===== src/rtl/mod53_pkg.sv =====
// Shared constants, types and residue helpers for the mod-53 Horner sequencer.
package mod53_pkg;

  localparam int unsigned MOD   = 53;
  localparam int unsigned W     = 6;
  localparam int unsigned CONST = 28;
  localparam int unsigned CNT_W = 5;

  typedef logic [W-1:0] residue_t;

  typedef enum logic [1:0] {IDLE, LOAD, DONE} state_e;

  // Inputs 0..63 fold into 0..52 with one subtract (63-53 < 53).
  function automatic residue_t mod_reduce6(input residue_t x);
    return (x >= W'(MOD)) ? residue_t'(x - W'(MOD)) : x;
  endfunction

  function automatic residue_t mod_add(input residue_t a, input residue_t b);
    logic [W:0] s;
    s = {1'b0, a} + {1'b0, b};
    if (s >= (W+1)'(MOD)) s = s - (W+1)'(MOD);
    return s[W-1:0];
  endfunction

endpackage


===== src/rtl/mod53_horner_seq_if.sv =====
// Coefficient-in and result-out valid/ready channels of the Horner sequencer.
interface mod53_horner_seq_if;
  import mod53_pkg::*;

  logic     coef_valid;
  residue_t coef_data;
  logic     coef_ready;
  logic     res_valid;
  residue_t res_data;
  logic     res_ready;

  modport master (
    output coef_valid, coef_data, res_ready,
    input  coef_ready, res_valid, res_data
  );

  modport slave (
    input  coef_valid, coef_data, res_ready,
    output coef_ready, res_valid, res_data
  );

endinterface


===== src/rtl/mod53_mul_const.sv =====
// Combinational residue * CONST mod MOD, built as a 64-entry table on the 6-bit input.
module mod53_mul_const
  import mod53_pkg::*;
(
  input  residue_t a_i,
  output residue_t p_o
);

  residue_t lut [2**W];

  // Entries above MOD-1 are unreachable from the accumulator but kept defined.
  for (genvar gi = 0; gi < 2**W; gi++) begin : g_lut
    localparam int unsigned PROD = (gi * CONST) % MOD;
    assign lut[gi] = W'(PROD);
  end

  assign p_o = lut[a_i];

endmodule


===== src/rtl/mod53_horner_seq.sv =====
// Horner evaluator over GF(53) at CONST: acc = acc*CONST + a_k per accepted coefficient.
module mod53_horner_seq
  import mod53_pkg::*;
(
  input  logic               clk,
  input  logic               rst_n,
  input  logic               start,
  input  logic [CNT_W-1:0]   num_terms,
  mod53_horner_seq_if.slave  bus,
  output logic               busy
);

  state_e             state_q, state_d;
  residue_t           acc_q, acc_d;
  logic [CNT_W-1:0]   cnt_q, cnt_d;
  residue_t           mul_p;

  mod53_mul_const u_mul (
    .a_i (acc_q),
    .p_o (mul_p)
  );

  always_ff @(posedge clk or negedge rst_n) begin
    if (!rst_n) begin
      state_q <= IDLE;
      acc_q   <= '0;
      cnt_q   <= '0;
    end else begin
      state_q <= state_d;
      acc_q   <= acc_d;
      cnt_q   <= cnt_d;
    end
  end

  always_comb begin
    state_d = state_q;
    acc_d   = acc_q;
    cnt_d   = cnt_q;
    case (state_q)
      IDLE: begin
        if (start) begin
          acc_d = '0;
          if (num_terms != '0) begin
            cnt_d   = num_terms;
            state_d = LOAD;
          end else begin
            state_d = DONE;
          end
        end
      end
      LOAD: begin
        // coef_ready is high throughout LOAD, so coef_valid alone marks a beat.
        if (bus.coef_valid) begin
          acc_d = mod_add(mul_p, mod_reduce6(bus.coef_data));
          cnt_d = cnt_q - 1'b1;
          if (cnt_q == CNT_W'(1)) state_d = DONE;
        end
      end
      DONE: begin
        if (bus.res_ready) state_d = IDLE;
      end
      default: state_d = IDLE;
    endcase
  end

  assign bus.coef_ready = (state_q == LOAD);
  assign bus.res_valid  = (state_q == DONE);
  assign bus.res_data   = (state_q == DONE) ? acc_q : '0;
  assign busy           = (state_q != IDLE);

endmodule


===== src/flat_wrapper.sv =====
// flat-port wrapper written by rule: the top's interface ports become plain ports
module mod53_horner_seq_flat import mod53_pkg::*;
  (clk, rst_n, start, num_terms, busy, bus_coef_valid, bus_coef_data, bus_res_ready, bus_coef_ready, bus_res_valid, bus_res_data);
  mod53_horner_seq_if bus_i ();
  input  logic clk;
  input  logic rst_n;
  input  logic start;
  input  logic [CNT_W-1:0] num_terms;
  output logic busy;
  input wire logic [$bits(bus_i.coef_valid)-1:0] bus_coef_valid;
  input wire logic [$bits(bus_i.coef_data)-1:0] bus_coef_data;
  input wire logic [$bits(bus_i.res_ready)-1:0] bus_res_ready;
  output wire logic [$bits(bus_i.coef_ready)-1:0] bus_coef_ready;
  output wire logic [$bits(bus_i.res_valid)-1:0] bus_res_valid;
  output wire logic [$bits(bus_i.res_data)-1:0] bus_res_data;
  assign bus_i.coef_valid = bus_coef_valid;
  assign bus_i.coef_data = bus_coef_data;
  assign bus_i.res_ready = bus_res_ready;
  assign bus_coef_ready = bus_i.coef_ready;
  assign bus_res_valid = bus_i.res_valid;
  assign bus_res_data = bus_i.res_data;
  mod53_horner_seq u_core (.clk(clk), .rst_n(rst_n), .start(start), .num_terms(num_terms), .bus(bus_i), .busy(busy));
endmodule

===== config.mk =====
export PLATFORM = ihp-sg13g2
export DESIGN_NAME = mod53_horner_seq_flat
export DESIGN_NICKNAME = d
export VERILOG_FILES = /design/src/rtl/mod53_pkg.sv /design/src/rtl/mod53_horner_seq_if.sv /design/src/rtl/mod53_mul_const.sv /design/src/rtl/mod53_horner_seq.sv /design/src/flat_wrapper.sv
export SDC_FILE = /design/constraint.sdc
export NUM_CORES = 1
export LEC_CHECK = 0
export ABC_AREA = 1
export BUFFER_PORTS_ARGS = -buffer_cell sg13g2_buf_2
export CAP_MARGIN = 40
export CORE_MARGIN = 30
export CORE_UTILIZATION = 60
export CTS_CLUSTER_DIAMETER = 100
export DETAILED_ROUTE_END_ITERATION = 12
export PLACE_DENSITY = 0.94
export SLEW_MARGIN = 30
export SYNTH_ARGS = -nofsm -noshare
export SYNTH_HDL_FRONTEND = slang
export SYNTH_HIERARCHICAL = 1
export SYNTH_SLANG_ARGS = --single-unit

===== constraint.sdc =====
create_clock -name clk -period 2.07 [get_ports clk]
set_input_delay 0.207 -clock clk [delete_from_list [all_inputs] [get_ports clk]]
set_output_delay 0.207 -clock clk [all_outputs]
set_load 0.03 [all_outputs]

; Word level (Yosys, flattened, before mapping)
; Memory sizes are Yosys's and may differ from the RTL's.
; Cells that the tools add are included.
; W data, S select, Z words.
[totals]
ff_bits = 13
romBits = 384
in_bits = 16
output_inout_bits = 9
word_cells = 45
mem_count = 1
[classes]
add_sub_neg = 4
magnitude_cmp = 3
eq_ne = 8
muxes = 18
bitwise_logic = 1
n_reduce_logical = 7
[memory_table]
columns = memory, depth, width, read_ports, rd_ports_with_merged_regs, wr, line
row1 = (no name shown), 64, 6, 1, 0, 0, mod53_mul_const.sv:17  ; assign p_o = lut[a_i];
[ops]
columns = op, count
row1 = $mux W6, 7
row2 = $mux W5, 3
row3 = $pmux W6 S2, 1
row4 = $sub A6 B6 Y6 const B, 2
row5 = $mux W2, 5
row6 = $pmux W5 S2, 1
row7 = $reduce_and A4 Y1, 2
row8 = $add A6 B6 Y7, 1
row9 = $ge A7 B6 Y1 const B, 1
row10 = $ge A7 B7 Y1 const B, 1
row11 = $not A6 Y7, 1
row12 = $ge A6 B6 Y1 const B, 1
row13 = $ne A2 B2 Y1 const B, 3
row14 = $pmux W2 S3, 1
row15 = $eq A5 B1 Y1 const B, 1
row16 = $reduce_bool A5 Y1, 1
row17 = $sub A5 B1 Y5 const B, 1
row18 = $ne A2 B1 Y1 const B, 2
row19 = $reduce_bool A2 Y1, 2
row20 = $reduce_and A3 Y1, 1
row21 = $eq A2 B1 Y1 const B, 1
row22 = $eq A2 B2 Y1 const B, 1
row23 = $logic_not A2 Y1, 1

; Logic depth before layout (Yosys ltp)
; Gate-level depths: netlist of run 1.
[logic_depth]
word_depth = 9
mapped_depth = 24
depth_no_buf = 24

; Cells and area by module
; The synthesis of run 1 kept the hierarchy.
[by_module_without_submodules]
columns = module, n_inst, cells_each, area_each_um2, seq_area_each_um2
row1 = mod53_horner_seq, 1, 172, 1986.7, 636.9
row2 = mod53_mul_const, 1, 119, 1068.6, 0.0

; Worst setup path before layout of run 1
; OpenSTA, ideal clock, no wires.
[synth_path]
path_kind = reg-to-reg
start = register u_core.acc_q[0]
end = register u_core.acc_q[0]
setup_time_ns = 0.128
t_arrival_ns = 1.733
t_required_ns = 1.942
setup_slack_ns = 0.210
stages_incl_launch_ff = 20
n_path_buf = 1
synth_period_minus_slack_ns = 1.860
path_cell_list = dfrbpq_1 -> buf_16 -> xor2_1 -> nand2_1 -> nand2_1 -> nand2_1 -> nand2_1 -> nand2_1 -> nand2_1 -> inv_1 -> xnor2_1 -> nor2_1 -> nor2_2 -> xor2_1 -> nand2_2 -> nor2b_2 -> nand3_1 -> nand2_2 -> xor2_1 -> o21ai_1
[synth_via]
elab_chain_len = 9
word_cells_on_any_way = 10
classes_between = add/sub: 2 / order compare: 1 / mux: 5 / bitwise: 1 / memory: 1
[synth_rtl]
columns = element, line
row1 = "start, declared", mod53_horner_seq.sv:14  ; residue_t acc_q, acc_d;
row2 = "start signal, assigned", mod53_horner_seq.sv:26  ; acc_q <= '0;
row3 = "start signal, assigned", mod53_horner_seq.sv:30  ; acc_q <= acc_d;
row4 = $not A6 Y7 (not written as such), mod53_mul_const.sv:17
row5 = $mem_v2 Z64 W6, -
row6 = $mux W6 (not written as such) (2 in series), mod53_mul_const.sv:17
row7 = net u_core.mul_p[2], mod53_horner_seq.sv:16  ; residue_t mul_p;
row8 = $add A6 B6 Y7, mod53_pkg.sv:20  ; s = {1'b0, a} + {1'b0, b};
row9 = $ge A7 B6 Y1, mod53_pkg.sv:21  ; if (s >= (W+1)'(MOD)) s = s - (W+1)'(MOD);
row10 = $mux W6, mod53_pkg.sv:21
row11 = $mux W6, mod53_horner_seq.sv:53  ; if (bus.coef_valid) begin
row12 = $pmux W6 S2, mod53_horner_seq.sv:39  ; case (state_q)
; The timed path passes the listed nets, and every way through them passes these cells. The select of a mux whose other input is x is not followed.
; A chain may end at the register's enable or synchronous reset.

; Final worst setup path of run 1
[layout_path]
start = register u_core.acc_q[0]
end = register u_core.acc_q[4]
[layout_via]
elab_chain_len = 9
word_cells_on_any_way = 10
classes_between = add/sub: 2 / order compare: 1 / mux: 5 / bitwise: 1 / memory: 1
[layout_rtl]
columns = element, line
row1 = $not A6 Y7 (not written as such) (*), mod53_mul_const.sv:17
row2 = $mem_v2 Z64 W6 (*), -
row3 = $mux W6 (not written as such) (*) (2 in series), mod53_mul_const.sv:17
row4 = net u_core.mul_p[2], mod53_horner_seq.sv:16
row5 = $add A6 B6 Y7 (*), mod53_pkg.sv:20
row6 = $sub A6 B6 Y6 or $ge A7 B6 Y1 (tied branches), mod53_pkg.sv:21
row7 = $mux W6 (*), mod53_pkg.sv:21
row8 = $mux W6 (*), mod53_horner_seq.sv:53
row9 = $pmux W6 S2 (*), mod53_horner_seq.sv:39
; The timed path passes the listed nets; every way through them passes the cells marked *. The select of a mux whose other input is x is not followed.

==> impl_results.rst, run 1 <==
.. list-table::
   :header-rows: 1

   * - Metric
     - Value
   * - Run status
     - finished, violations left
   * - Failing checks
     - negative setup slack
   * - Share of synthesized cell area in and, or, nand and nor gates
     - between 40 and 50%
   * - Leakage dissipation
     - between 90 and 100 nW
   * - Area inside the core boundary
     - ~4800 um^2
   * - Vias in the first global route
     - roughly 1900
   * - Starting density of the core
     - around 63%
   * - Detailed router's first-iteration violation count
     - around 240
   * - Total of buffers placed on input and output ports
     - 24
   * - Final RePlAce weighted congestion
     - around 0.52
   * - Synthesized-area fraction occupied by ao, oa, aoi and oai cells
     - roughly 16%
   * - Post-route ant nets
     - 0
   * - Synthesis-stage register bit count
     - 13
   * - Metal2 layer wirelength in the final routing
     - around 4000 um
   * - Setup slack at placement
     - -0.0115 ns
   * - Slew HR
     - approximately nine tenths
   * - Worst-case setup margin in the final layout
     - -0.0676 ns
   * - Std-Cell Rows
     - 18
   * - Part of the total power dissipated in combinational logic
     - between 70% and 80%
   * - Vias/cell
     - a little under 6
   * - Number of setup violations in the final report
     - 3
   * - Post-placement cell area
     - 3300 um^2
   * - DP Wirelength
     - 5570 um
   * - Final global-route overflow total
     - 0
   * - Minimum hold slack
     - around 0.23 ns
   * - Final critical-path required period
     - roughly 2.1 ns
   * - Total negative setup slack
     - -0.101 ns
   * - Syn nets
     - 307
   * - Sinks on the clock net
     - 13
   * - Transition at the pin with the smallest max-transition slack
     - about 0.24 ns
   * - Average cell area after synthesis
     - between 10 and 15 um^2
   * - Count of unique library cells instantiated by Yosys
     - 27
   * - Clock Root Buffer
     - sg13g2_buf_4
   * - Startpoint type of the worst setup path
     - flop
   * - Cells after synthesis
     - 291
   * - Tap cells
     - 0
   * - Share of synthesized area occupied by flip-flops and latches
     - 20.8%
   * - Number of diodes added for antenna fixing
     - 0
   * - Clock tree from TritonCTS
     - done
   * - Max-fanout violation count
     - 0
   * - Clock Tree Buf Depth
     - 2
   * - Pins over their slew limit
     - 0
   * - Net load switching power
     - ~1.2 mW
   * - Power density over cell area
     - approximately 650 nW/um^2
   * - Final clock skew
     - about 0.0052 ns
   * - Routed WL
     - approximately 7800 um
   * - Sequential power share
     - a little under a quarter
   * - Pin count of the biggest net entering global routing
     - 9
   * - Drt drc
     - 0
   * - Antenna violations before repair
     - 0
   * - Die Footprint
     - roughly 17000 um^2
   * - Switching power as a share of total power
     - about half
   * - Highest attainable clock frequency
     - roughly 470 MHz
   * - Clock network fraction of design power
     - 4.8%
   * - Start-to-end type of the worst setup path
     - flop to flop
   * - Top-level port count
     - 25
   * - Area added between synthesis and finish
     - 21.6%
   * - Multiplexer area fraction after synthesis
     - 0.594%
   * - Via count of the routed design
     - between 2000 and 2500
   * - Xor/xnor share of the synthesized area
     - approximately 6.2%
   * - Overall track demand over capacity in global routing
     - under 10%
   * - Path type of the worst min-delay path
     - input pin to flop
   * - Vertical extent of the die
     - around 130 um
   * - Cts bufs inserted
     - 3
   * - Largest family of logic cells by synthesized area
     - simple AND/OR/NAND/NOR gates
   * - Number of endpoints with negative hold slack in the final report
     - 0
   * - Routed length on Metal3
     - 2960 um
   * - Final instance area
     - between 3000 and 4000 um^2
   * - Global-route wire length before repair
     - between 10000 and 15000 um
   * - Average wire length per cell after detail routing
     - approximately 21 um
   * - Data required time at the worst endpoint
     - 2.12 ns
   * - Clock latency at the later pin of the worst-skew pair
     - around 0.18 ns
   * - Clock transition at the registers of the reported paths
     - 0.05 ns
   * - Worst vdd ir
     - approximately 0.011 V
   * - Post-Syn Area
     - approximately 3100 um^2
   * - Number of warnings reported in the yosys synthesis log
     - 5
   * - Width of the die
     - 131 um
   * - Period utilization
     - 103%
   * - Fraction of layout instances using a drive strength above 1
     - 25.7%
   * - Critical Path AT
     - 2.18 ns
   * - Number of detailed-routing iterations run before antenna repair
     - 5
   * - Setup repair after global routing missed its margin
     - yes
   * - Endpoint class of the critical path
     - flop
   * - Post-layout net count
     - between 300 and 400
   * - Max FO, Critical Path
     - 8
   * - CTS H-Tree Depth
     - 1
   * - Wire length on Metal4
     - about 850 um
   * - Max-cap violations
     - 0
   * - Pint
     - roughly 1.2 mW
## power groups by stage
stage | clock network (mW) | logic, mW | registers, mW
floorplan | 0 | 1.12 | 0.542
global placement | 0 | 1.34 | 0.559
detailed placement | 0 | 1.40 | 0.562
CTS | 0.113 | 1.40 | 0.558
global route | 0.123 | 1.88 | 0.576
finish | 0.115 | 1.72 | 0.569
## per-stage QoR
| step | total power, mW | util, % | instances |
|---|---|---|---|
| 5_1_grt | 2.58 | 76.9 | 362 |
| 4_1_cts | 2.08 | 69.5 | 338 |
| 6_report | 2.40 | 76.9 | 362 |
| 2_1_floorplan | 1.66 | - | 291 |
| 3_5_place_dp | 1.96 | 68.4 | 334 |
| 3_3_place_gp | 1.90 | 68.4 | 334 |
## registers in the layout (all words and copies together) (netlist names)
signal / flops
u_core/cnt_q: 5
u_core/state_q: 2
u_core/acc_q: 6
## area by class of cell
| type | instances | area (um^2) |
|---|---|---|
| clock buffer | 3 | 43.5 |
| clock inverter | 1 | 5.44 |
| fill | 229 | 1120 |
| inverter | 39 | 223 |
| multi-input combinational | 232 | 2150 |
| sequential | 13 | 646 |
| timing repair buffer | 74 | 650 |
## repair_timing
item,in CTS,in global routing
pin swaps,0,19
endpoints found under the setup margin,3,6
setup buffers,0,24
hold buffers,0,0
gates resized for setup,2,49
## metal layers
metal	part of all wire [%]	GRT usage, %
Metal3	38	7.68
Metal4	11	0
Metal2	51	13.4
Metal5	0	0
## cell usage in the layout, fill, tap and decap left out
master,instances
sg13g2_a21oi_1,19
sg13g2_a21oi_2,4
sg13g2_a22oi_1,3
sg13g2_buf_1,39
sg13g2_buf_2,31
sg13g2_buf_4,4
sg13g2_buf_8,3
sg13g2_dfrbpq_1,8
sg13g2_dfrbpq_2,5
sg13g2_inv_1,34
sg13g2_inv_2,6
sg13g2_mux2_1,1
sg13g2_nand2_1,57
sg13g2_nand2_2,27
sg13g2_nand2b_1,5
sg13g2_nand2b_2,1
sg13g2_nand3_1,21
sg13g2_nand3b_1,1
sg13g2_nand4_1,1
sg13g2_nor2_1,31
sg13g2_nor2_2,8
sg13g2_nor2b_1,8
sg13g2_nor2b_2,3
sg13g2_nor3_1,1
sg13g2_nor3_2,1
sg13g2_nor4_1,2
sg13g2_o21ai_1,25
sg13g2_xnor2_1,7
sg13g2_xor2_1,6
## Yosys cell counts (all sizes together)
cell type	number	area [um^2]
nor2	39	290
a22oi	3	32.5
buf	7	163
nor4	2	21.8
nand3b	1	12.7
nor2b	11	111
dfrbpq	13	637
nor3	2	18.1
xnor2	7	102
o21ai	25	227
a21oi	23	220
nand3	21	191
nand2b	6	59.9
nand4	1	10.9
inv	39	216
mux2	1	18.1
nand2	84	639
xor2	6	87.1
## worst paths after layout
path                                 start                end  slack (ns)  cells past startpoint
max                        u_core/acc_q[0]    u_core/acc_q[4]       -0.07                     19
min                          bus_res_ready  u_core/state_q[1]        0.23                      3
max reg2reg                u_core/acc_q[0]    u_core/acc_q[4]       -0.07                     19
min reg2reg                u_core/cnt_q[4]    u_core/cnt_q[4]        0.33                      2
max in group asynchronous            rst_n  u_core/state_q[1]        1.53                      2
min in group asynchronous            rst_n    u_core/cnt_q[2]        0.25                      1
## logic make-up (layout without fill, tap and decap cells)
family                    count (synthesis)  count (layout)
and+or+nand+nor                         167             167
buffers and inverters                    46             117
muxes                                     1               1
DFF                                      13              13
AOI/OAI and AO/OA                        51              51
xor gates and xnor gates                 13              13
## critical path, stage by stage (launching register included)
cell and delay, ns:
sg13g2_dfrbpq_2 0.23, sg13g2_inv_1 0.08, sg13g2_nor2_1 0.12, sg13g2_nand2_1 0.14
sg13g2_nand3_1 0.08, sg13g2_nand3_1 0.09, sg13g2_nand2_1 0.07, sg13g2_inv_2 0.04
sg13g2_xnor2_1 0.10, sg13g2_buf_2 0.11, sg13g2_xnor2_1 0.10, sg13g2_nand2b_2 0.13
sg13g2_nand2_2 0.05, sg13g2_nor2b_2 0.11, sg13g2_nand3_1 0.14, sg13g2_nand2_2 0.13
sg13g2_nand2_2 0.09, sg13g2_nand2_1 0.07, sg13g2_nand2_2 0.07, sg13g2_o21ai_1 0.06
(Power assumes the default switching activity.)
==> run 2, diff against run 1 <==
--- a/config.mk
+++ b/config.mk
@@ -6,13 +6,14 @@
 export NUM_CORES = 1
 export LEC_CHECK = 0
 export ABC_AREA = 1
+export ABC_CLOCK_PERIOD_IN_PS = 2700
 export BUFFER_PORTS_ARGS = -buffer_cell sg13g2_buf_2
 export CAP_MARGIN = 40
 export CORE_MARGIN = 30
-export CORE_UTILIZATION = 60
+export CORE_UTILIZATION = 65
 export CTS_CLUSTER_DIAMETER = 100
 export DETAILED_ROUTE_END_ITERATION = 12
-export PLACE_DENSITY = 0.94
+export PLACE_DENSITY = 0.95
 export SLEW_MARGIN = 30
 export SYNTH_ARGS = -nofsm -noshare
 export SYNTH_HDL_FRONTEND = slang
==> constraint.sdc (replaced) <==
create_clock -name clk -period 2.7 [get_ports clk]
set_input_delay 0.27 -clock clk [delete_from_list [all_inputs] [get_ports clk]]
set_output_delay 0.27 -clock clk [all_outputs]
set_load 0.03 [all_outputs]
==> run 2 against run 1 <==
  * The flow now finishes without violations
  * Non-clock buffer count fell by 38
  * Cell area fell by 13%
  * Register-to-register slack improved by 0.42 ns
  * Clock skew rose by 0.0032 ns
  * Sequential power fell by 24%
  * Core utilization fell by 7.2 points
  * Global-route usage rose by 0.10 points
  * Sequential share of layout area rose by 2.3 points
  * Via count fell by 11%
  * Power fell by 37%
  * Worst hold slack improved by 0.071 ns
  * Largest power group unchanged
==> impl_results.rst, run 2 (synthesis results as in run 1) <==
.. list-table::
   :header-rows: 1

   * - Metric
     - Value
   * - Endpoint class of the critical path
     - flop
   * - Clock Root Buffer
     - sg13g2_buf_2
   * - Count of hold-fix buffers inserted at cts
     - 0 (unchanged)
   * - Number of placed cells counting well taps
     - 320 (-4.2%)
   * - Area added between synthesis and finish
     - 5.76%
   * - Setup slack at placement
     - 0.412 ns (+0.423 ns)
   * - Highest attainable clock frequency
     - 426 MHz (-9.0%)
   * - Fraction of layout instances using a drive strength above 1
     - 14.2% (-11 points)
   * - Average wire length per cell after detail routing
     - 19.1 um (-11%)
   * - Critical Path AT
     - 2.39 ns (+0.21 ns)
   * - Most frequent cells in the layout
     - sg13g2_nand2_1 (76), sg13g2_inv_1 (38), sg13g2_nor2_1 (37), sg13g2_buf_2 (28), sg13g2_o21ai_1 (25)
   * - Number of diodes added for antenna fixing
     - 0 (unchanged)
   * - Number of setup violations in the final report
     - 0 (-3)
   * - Setup repair bufs after CTS
     - 0 (unchanged)
   * - Final global-route overflow total
     - 0 (unchanged)
   * - Clock transition at the registers of the reported paths
     - 0.08 ns (+0.03 ns)
   * - Leakage dissipation
     - 99.4 nW (+6.2%)
   * - Via count of the routed design
     - 1907 (-11%)
   * - Final standard cell count with taps included and fillers excluded
     - 324 (-10%)
   * - Post-layout net count
     - 341 (-10%)
   * - Max FO, Critical Path
     - 8 (unchanged)
   * - Antenna violations before repair
     - 0 (unchanged)
   * - # resized after CTS
     - 0 (-2)
   * - Top-level port count
     - 25 (unchanged)
   * - DP Wirelength
     - 5260 um (-5.5%)
   * - Final instance area
     - 3230 um^2 (-13%)
   * - Max-fanout violation count
     - 0 (unchanged)
   * - Number of endpoints with negative hold slack in the final report
     - 0 (unchanged)
   * - Vias/cell
     - 5.89 (-0.53%)
   * - Metal2 layer wirelength in the final routing
     - 3390 um (-15%)
   * - CTS H-Tree Depth
     - 1 (unchanged)
   * - Wire length on Metal4
     - 352 um (-58%)
   * - Overall track demand over capacity in global routing
     - 5.22% (+0.10 points)
   * - Worst-case setup margin in the final layout
     - 0.351 ns (+0.418 ns)
   * - Pin count of the biggest net entering global routing
     - 9 (unchanged)
   * - Max-cap violations
     - 0 (unchanged)
   * - Top reg by flops
     - u_core/acc_q
   * - Tap cells
     - 0 (unchanged)
   * - Clock tree from TritonCTS
     - done
   * - Startpoint type of the worst setup path
     - flop
   * - Total of fill cells in the finished design
     - 269 (+17%)
   * - Width of the die
     - 129 um (-2.1%)
   * - Detailed router's first-iteration violation count
     - 109 (-54%)
   * - Vias in the first global route
     - 1808 (-3.3%)
   * - Slew HR
     - 89.9% (-0.68 points)
   * - Start-to-end type of the worst setup path
     - flop to flop
   * - Launch point of the worst hold path
     - bus_res_ready
   * - Launching point of the worst reg2reg path
     - u_core/acc_q[1]
   * - Post-route ant nets
     - 0 (unchanged)
   * - Area inside the core boundary
     - 4640 um^2 (-4.1%)
   * - Highest layer used for signal routing
     - Metal4
   * - Routed WL
     - 6190 um (-20%)
   * - Number of detailed-routing iterations run before antenna repair
     - 4 (-1)
   * - Final clock skew
     - 0.00847 ns (+0.00323 ns)
   * - Final critical-path required period
     - 2.35 ns (+0.212 ns)
   * - Registers with the most flip-flops
     - u_core/acc_q x6, u_core/cnt_q x5, u_core/state_q x2
   * - Path type of the worst min-delay path
     - input pin to flop
   * - Post-placement cell area
     - 3200 um^2 (-3.2%)
   * - Max reg flops
     - 6 (unchanged)
   * - Most frequent standard cell in the layout excluding fill and tap cells
     - sg13g2_nand2_1
   * - Setup repair after global routing missed its margin
     - no
   * - Drt drc
     - 0 (unchanged)
   * - Total negative setup slack
     - 0 ns (+0.101 ns)
   * - Period utilization
     - 87.0% (-16 points)
   * - Clock Tree Buf Depth
     - 2 (unchanged)
   * - Vertical extent of the die
     - 129 um (-2.1%)
   * - Transition at the pin with the smallest max-transition slack
     - 0.253 ns (+0.0170 ns)
   * - Pins over their slew limit
     - 0 (unchanged)
   * - Starting density of the core
     - 65.9% (+2.7 points)
   * - Cts bufs inserted
     - 3 (unchanged)
   * - Std-Cell Rows
     - 18 (unchanged)
   * - Data required time at the worst endpoint
     - 2.74 ns (+0.62 ns)
   * - Sinks on the clock net
     - 13 (unchanged)
   * - Total of buffers placed on input and output ports
     - 24 (unchanged)
   * - Crit. Startpoint
     - u_core/acc_q[1]
   * - Routed length on Metal3
     - 2450 um (-17%)
   * - Area used by multi-input combinational logic
     - 2040 um^2 (-5.1%)
   * - Power density over cell area
     - 472 nW/um^2 (-27%)
   * - Run status
     - finished clean
   * - Die Footprint
     - 16500 um^2 (-4.2%)
   * - Clock latency at the later pin of the worst-skew pair
     - 0.17 ns (about the same)
   * - Final RePlAce weighted congestion
     - 0.548 (+5.1%)
   * - Register cell area after layout
     - 637 um^2 (-1.4%)
   * - Worst vdd ir
     - 0.0141 V (+30%)
   * - Global-route wire length before repair
     - 10200 um (-4.6%)
[run 2: cell count changes in the layout (fill, tap and decap cells not counted), sizes merged]
cell / delta
buf: -38
[run 2: routing by layer]
metal | GRT usage [%] | vias up
Metal5 | 0 | -
Metal4 | 0.143 | 0
Metal3 | 7.54 | 67
Metal2 | 13.9 | 842
Metal1 | - | 998
[run 2: worst paths after layout]
path                                      to  slack [ns]  depth (start not counted)
hold / removal             u_core/state_q[1]        0.30                          3
max in group asynchronous    u_core/acc_q[2]        2.07                          2
hold reg to reg            u_core/state_q[0]        0.34                          2
setup reg to reg             u_core/acc_q[2]        0.35                         21
setup / recovery             u_core/acc_q[2]        0.35                         21
min in group asynchronous    u_core/acc_q[1]        0.31                          1
[run 2: cell type report]
type                    count  area share (%)
multi-input cells         232            63.1
clock inverters             1           0.168
repair buffers             36            9.49
clock buffers               3           0.842
inverters                  39            6.68
flip-flops and latches     13            19.7
[run 2: metrics by stage]
| step | power, mW | hold slack, ns | util [%] |
|---|---|---|---|
| after floorplan | 1.27 | 0.275 | - |
| after global placement | 1.41 | 0.304 | 69.0 |
| after detailed placement | 1.45 | 0.313 | 69.0 |
| after CTS | 1.51 | 0.291 | 69.7 |
| after global routing | 1.66 | 0.289 | 69.7 |
| final | 1.52 | 0.297 | 69.7 |
[run 2: critical path, stage by stage, from the launching register on]
cell	delay, ns
sg13g2_dfrbpq_1	0.30
sg13g2_buf_1	0.17
sg13g2_xor2_1	0.21
sg13g2_nand2_1	0.11
sg13g2_nand2_1	0.06
sg13g2_nand2_1	0.06
sg13g2_nand2_1	0.04
sg13g2_nand2_1	0.04
sg13g2_nand2_1	0.04
sg13g2_inv_1	0.05
sg13g2_xnor2_1	0.16
sg13g2_nor2_1	0.13
sg13g2_nor2_2	0.05
sg13g2_xor2_1	0.12
sg13g2_nand2_2	0.06
sg13g2_nor2b_2	0.13
sg13g2_nand3_1	0.12
sg13g2_nand2_2	0.12
sg13g2_nand2_1	0.08
sg13g2_nand2_1	0.06
sg13g2_nand2_1	0.07
sg13g2_o21ai_1	0.04
[run 2: where the power goes]
part / internal (mW) / switching (mW)
registers: 0.376 / 0.0533
clock network: 0.0235 / 0.0385
logic: 0.379 / 0.654
==> run 3, diff against run 2 <==
--- a/config.mk
+++ b/config.mk
@@ -13,6 +13,7 @@
 export CORE_UTILIZATION = 65
 export CTS_CLUSTER_DIAMETER = 100
 export DETAILED_ROUTE_END_ITERATION = 12
+export GPL_TIMING_DRIVEN = 0
 export PLACE_DENSITY = 0.95
 export SLEW_MARGIN = 30
 export SYNTH_ARGS = -nofsm -noshare
==> run 3 against run 2 <==
  * Critical endpoint unchanged
  * Via count decreased by 4.4%
  * Die area unchanged
  * Clock skew increased by 0.0029 ns
  * Combinational power increased by 5%
==> impl_results.rst, run 3 (synthesis results as in run 1) <==
.. list-table::
   :header-rows: 1

   * - Metric
     - Value
   * - Post-route ant nets
     - 0 (unchanged)
   * - Starting density of the core
     - 65.9% (unchanged)
   * - Highest attainable clock frequency
     - 412 MHz (-3.2%)
   * - Vias/cell
     - 5.54 (-5.9%)
   * - Path type of the worst min-delay path
     - input pin to flop
   * - Critical path's most frequent cell
     - sg13g2_nand2_1
   * - Drt drc
     - 0 (unchanged)
   * - Most frequent cells in the layout
     - sg13g2_nand2_1 (76), sg13g2_inv_1 (38), sg13g2_nor2_1 (37), sg13g2_buf_2 (29), sg13g2_o21ai_1 (25)
   * - Cts bufs inserted
     - 3 (unchanged)
   * - Via count of the routed design
     - 1823 (-4.4%)
   * - Power density over cell area
     - 465 nW/um^2 (-1.6%)
   * - Clock transition at the registers of the reported paths
     - 0.08 ns (about the same)
   * - Vertical extent of the die
     - 129 um (unchanged)
   * - Final global-route overflow total
     - 0 (unchanged)
   * - Fraction of layout instances using a drive strength above 1
     - 16.1% (+1.9 points)
   * - Number of setup violations in the final report
     - 0 (unchanged)
   * - Hold path depth
     - 3 (unchanged)
   * - Crit. Startpoint
     - u_core/acc_q[0]
   * - Setup repair bufs after CTS
     - 0 (unchanged)
   * - Pins over their slew limit
     - 0 (unchanged)
   * - Leakage dissipation
     - 97.8 nW (-1.6%)
   * - Die Footprint
     - 16500 um^2 (unchanged)
   * - Top reg by flops
     - u_core/acc_q
   * - Number of detailed-routing iterations run before antenna repair
     - 4 (unchanged)
   * - Max reg flops
     - 6 (unchanged)
   * - R2r setup slk
     - 0.27 ns (-0.08 ns)
   * - Number of endpoints with negative hold slack in the final report
     - 0 (unchanged)
   * - Global-route wire length before repair
     - 9910 um (-2.4%)
   * - Number of placed cells counting well taps
     - 325 (+1.6%)
   * - Slowest cell on the critical path
     - sg13g2_dfrbpq_1
   * - Overall track demand over capacity in global routing
     - 5.08% (-0.13 points)
   * - Vias in the first global route
     - 1795 (-0.72%)
   * - Startpoint type of the worst setup path
     - flop
   * - Endpoint class of the critical path
     - flop
   * - Post-layout net count
     - 346 (+1.5%)
   * - Launch point of the worst hold path
     - bus_res_ready
   * - Area inside the core boundary
     - 4640 um^2 (unchanged)
   * - Clock latency at the later pin of the worst-skew pair
     - 0.18 ns (about the same)
   * - Number of diodes added for antenna fixing
     - 0 (unchanged)
   * - CTS H-Tree Depth
     - 1 (unchanged)
   * - Max-cap violations
     - 0 (unchanged)
   * - Total of buffers placed on input and output ports
     - 24 (unchanged)
   * - Tap cells
     - 0 (unchanged)
   * - Detailed router's first-iteration violation count
     - 152 (+39%)
   * - Top-level port count
     - 25 (unchanged)
   * - Register cell area after layout
     - 637 um^2 (unchanged)
   * - Run status
     - finished clean
   * - Period utilization
     - 89.9% (+2.9 points)
   * - Max FO, Critical Path
     - 8 (unchanged)
   * - Clock Tree Buf Depth
     - 2 (unchanged)
   * - Clock tree from TritonCTS
     - done
   * - Worst-case reg-to-reg path depth
     - 21 (unchanged)
   * - Worst vdd ir
     - 0.00784 V (-44%)
   * - Setup repair after global routing missed its margin
     - no
   * - CP peak stage delay
     - 0.29 ns (about the same)
   * - Final core occ
     - 72.9% (+3.2 points)
   * - Width of the die
     - 129 um (unchanged)
   * - Final clock skew
     - 0.0113 ns (+0.00288 ns)
   * - Antenna violations before repair
     - 0 (unchanged)
   * - Transition at the pin with the smallest max-transition slack
     - 0.246 ns (-0.00775 ns)
   * - DP Wirelength
     - 5140 um (-2.4%)
   * - Final standard cell count with taps included and fillers excluded
     - 329 (+1.5%)
   * - Start-to-end type of the worst setup path
     - flop to flop
   * - Count of hold-fix buffers inserted at cts
     - 0 (unchanged)
   * - Std-Cell Rows
     - 18 (unchanged)
   * - Registers with the most flip-flops
     - u_core/acc_q x6, u_core/cnt_q x5, u_core/state_q x2
   * - # resized after CTS
     - 0 (unchanged)
   * - Total negative setup slack
     - 0 ns (unchanged)
   * - Final RePlAce weighted congestion
     - 0.474 (-13%)
   * - Sinks on the clock net
     - 13 (unchanged)
   * - Slew HR
     - 90.2% (+0.31 points)
   * - Final critical-path required period
     - 2.43 ns (+0.0780 ns)
   * - Total of fill cells in the finished design
     - 242 (-10%)
   * - Series of cell instances along the critical path
     - buf_16 > buf_1 > xor2_1 > nand2_1 > nand2_1 > nand2_1 > nand2_1 > nand2_1 > nand2_1 > inv_1 > xnor2_1 > xnor2_1 > nand2b_2 > nand2_2 > nor2b_2 > nand3_1 > nand2_2 > nand2_1 > nand2_1 > nand2_1 > o21ai_1
   * - Critical Path AT
     - 2.47 ns (+0.08 ns)
   * - Routed WL
     - 6090 um (-1.7%)
   * - Average wire length per cell after detail routing
     - 18.5 um (-3.2%)
   * - Minimum hold slack
     - 0.294 ns (-0.00282 ns)
   * - Data required time at the worst endpoint
     - 2.74 ns (about the same)
   * - Area added between synthesis and finish
     - 10.6%
   * - Max-fanout violation count
     - 0 (unchanged)
   * - Pin count of the biggest net entering global routing
     - 9 (unchanged)
   * - Launching point of the worst reg2reg path
     - u_core/acc_q[0]
   * - Clock Root Buffer
     - sg13g2_buf_2
   * - Area used by multi-input combinational logic
     - 2040 um^2 (unchanged)
   * - Most frequent standard cell in the layout excluding fill and tap cells
     - sg13g2_nand2_1
==> run 3: layout make-up <==
class / instances / area share (%)
sequential: 13 / 18.8
clock inverter: 1 / 0.161
clock buffer: 3 / 0.805
timing repair buffer: 34 / 8.64
inverter: 39 / 6.39
buffer: 7 / 4.83
multi-input combinational: 232 / 60.3
==> run 3: per-layer routing <==
metal	wire, um	GRT usage, %
Metal5	0	0
Metal4	106	0.0286
Metal3	2430	7.28
Metal2	3550	13.8
==> run 3: power breakdown <==
| part | total, mW | internal, mW | switching (mW) |
|---|---|---|---|
| sequential | 0.424 | 0.376 | 0.0481 |
| clock | 0.0627 | 0.0235 | 0.0392 |
| combinational | 1.08 | 0.424 | 0.660 |
| total | 1.57 | 0.823 | 0.747 |
==> run 3: per-stage QoR <==
stage	worst slack [ns]	instance area, um^2	power [mW]
floorplan	0.840	3060	1.27
global placement	0.583	3270	1.44
detailed placement	0.275	3350	1.50
CTS	0.245	3380	1.56
global route	0.00532	3380	1.70
finish	0.273	3380	1.57
==> run 3: path summary, 6_finish.rpt <==
check,to
max in group asynchronous,u_core/state_q[0]
worst min-delay path,u_core/state_q[1]
worst max-delay path,u_core/acc_q[2]
worst min register to register,u_core/cnt_q[4]
min in group asynchronous,u_core/cnt_q[1]
worst max register to register,u_core/acc_q[2]
==> run 3: worst max-delay path: cells and delay by family, from the launching register on <==
kind	cells	cell delay [ns]
AND/OR/NAND/NOR	14	1.11
XOR/XNOR	3	0.50
buffers and inverters	3	0.34
flip-flops	1	0.29
AO/OA/AOI/OAI	1	0.05
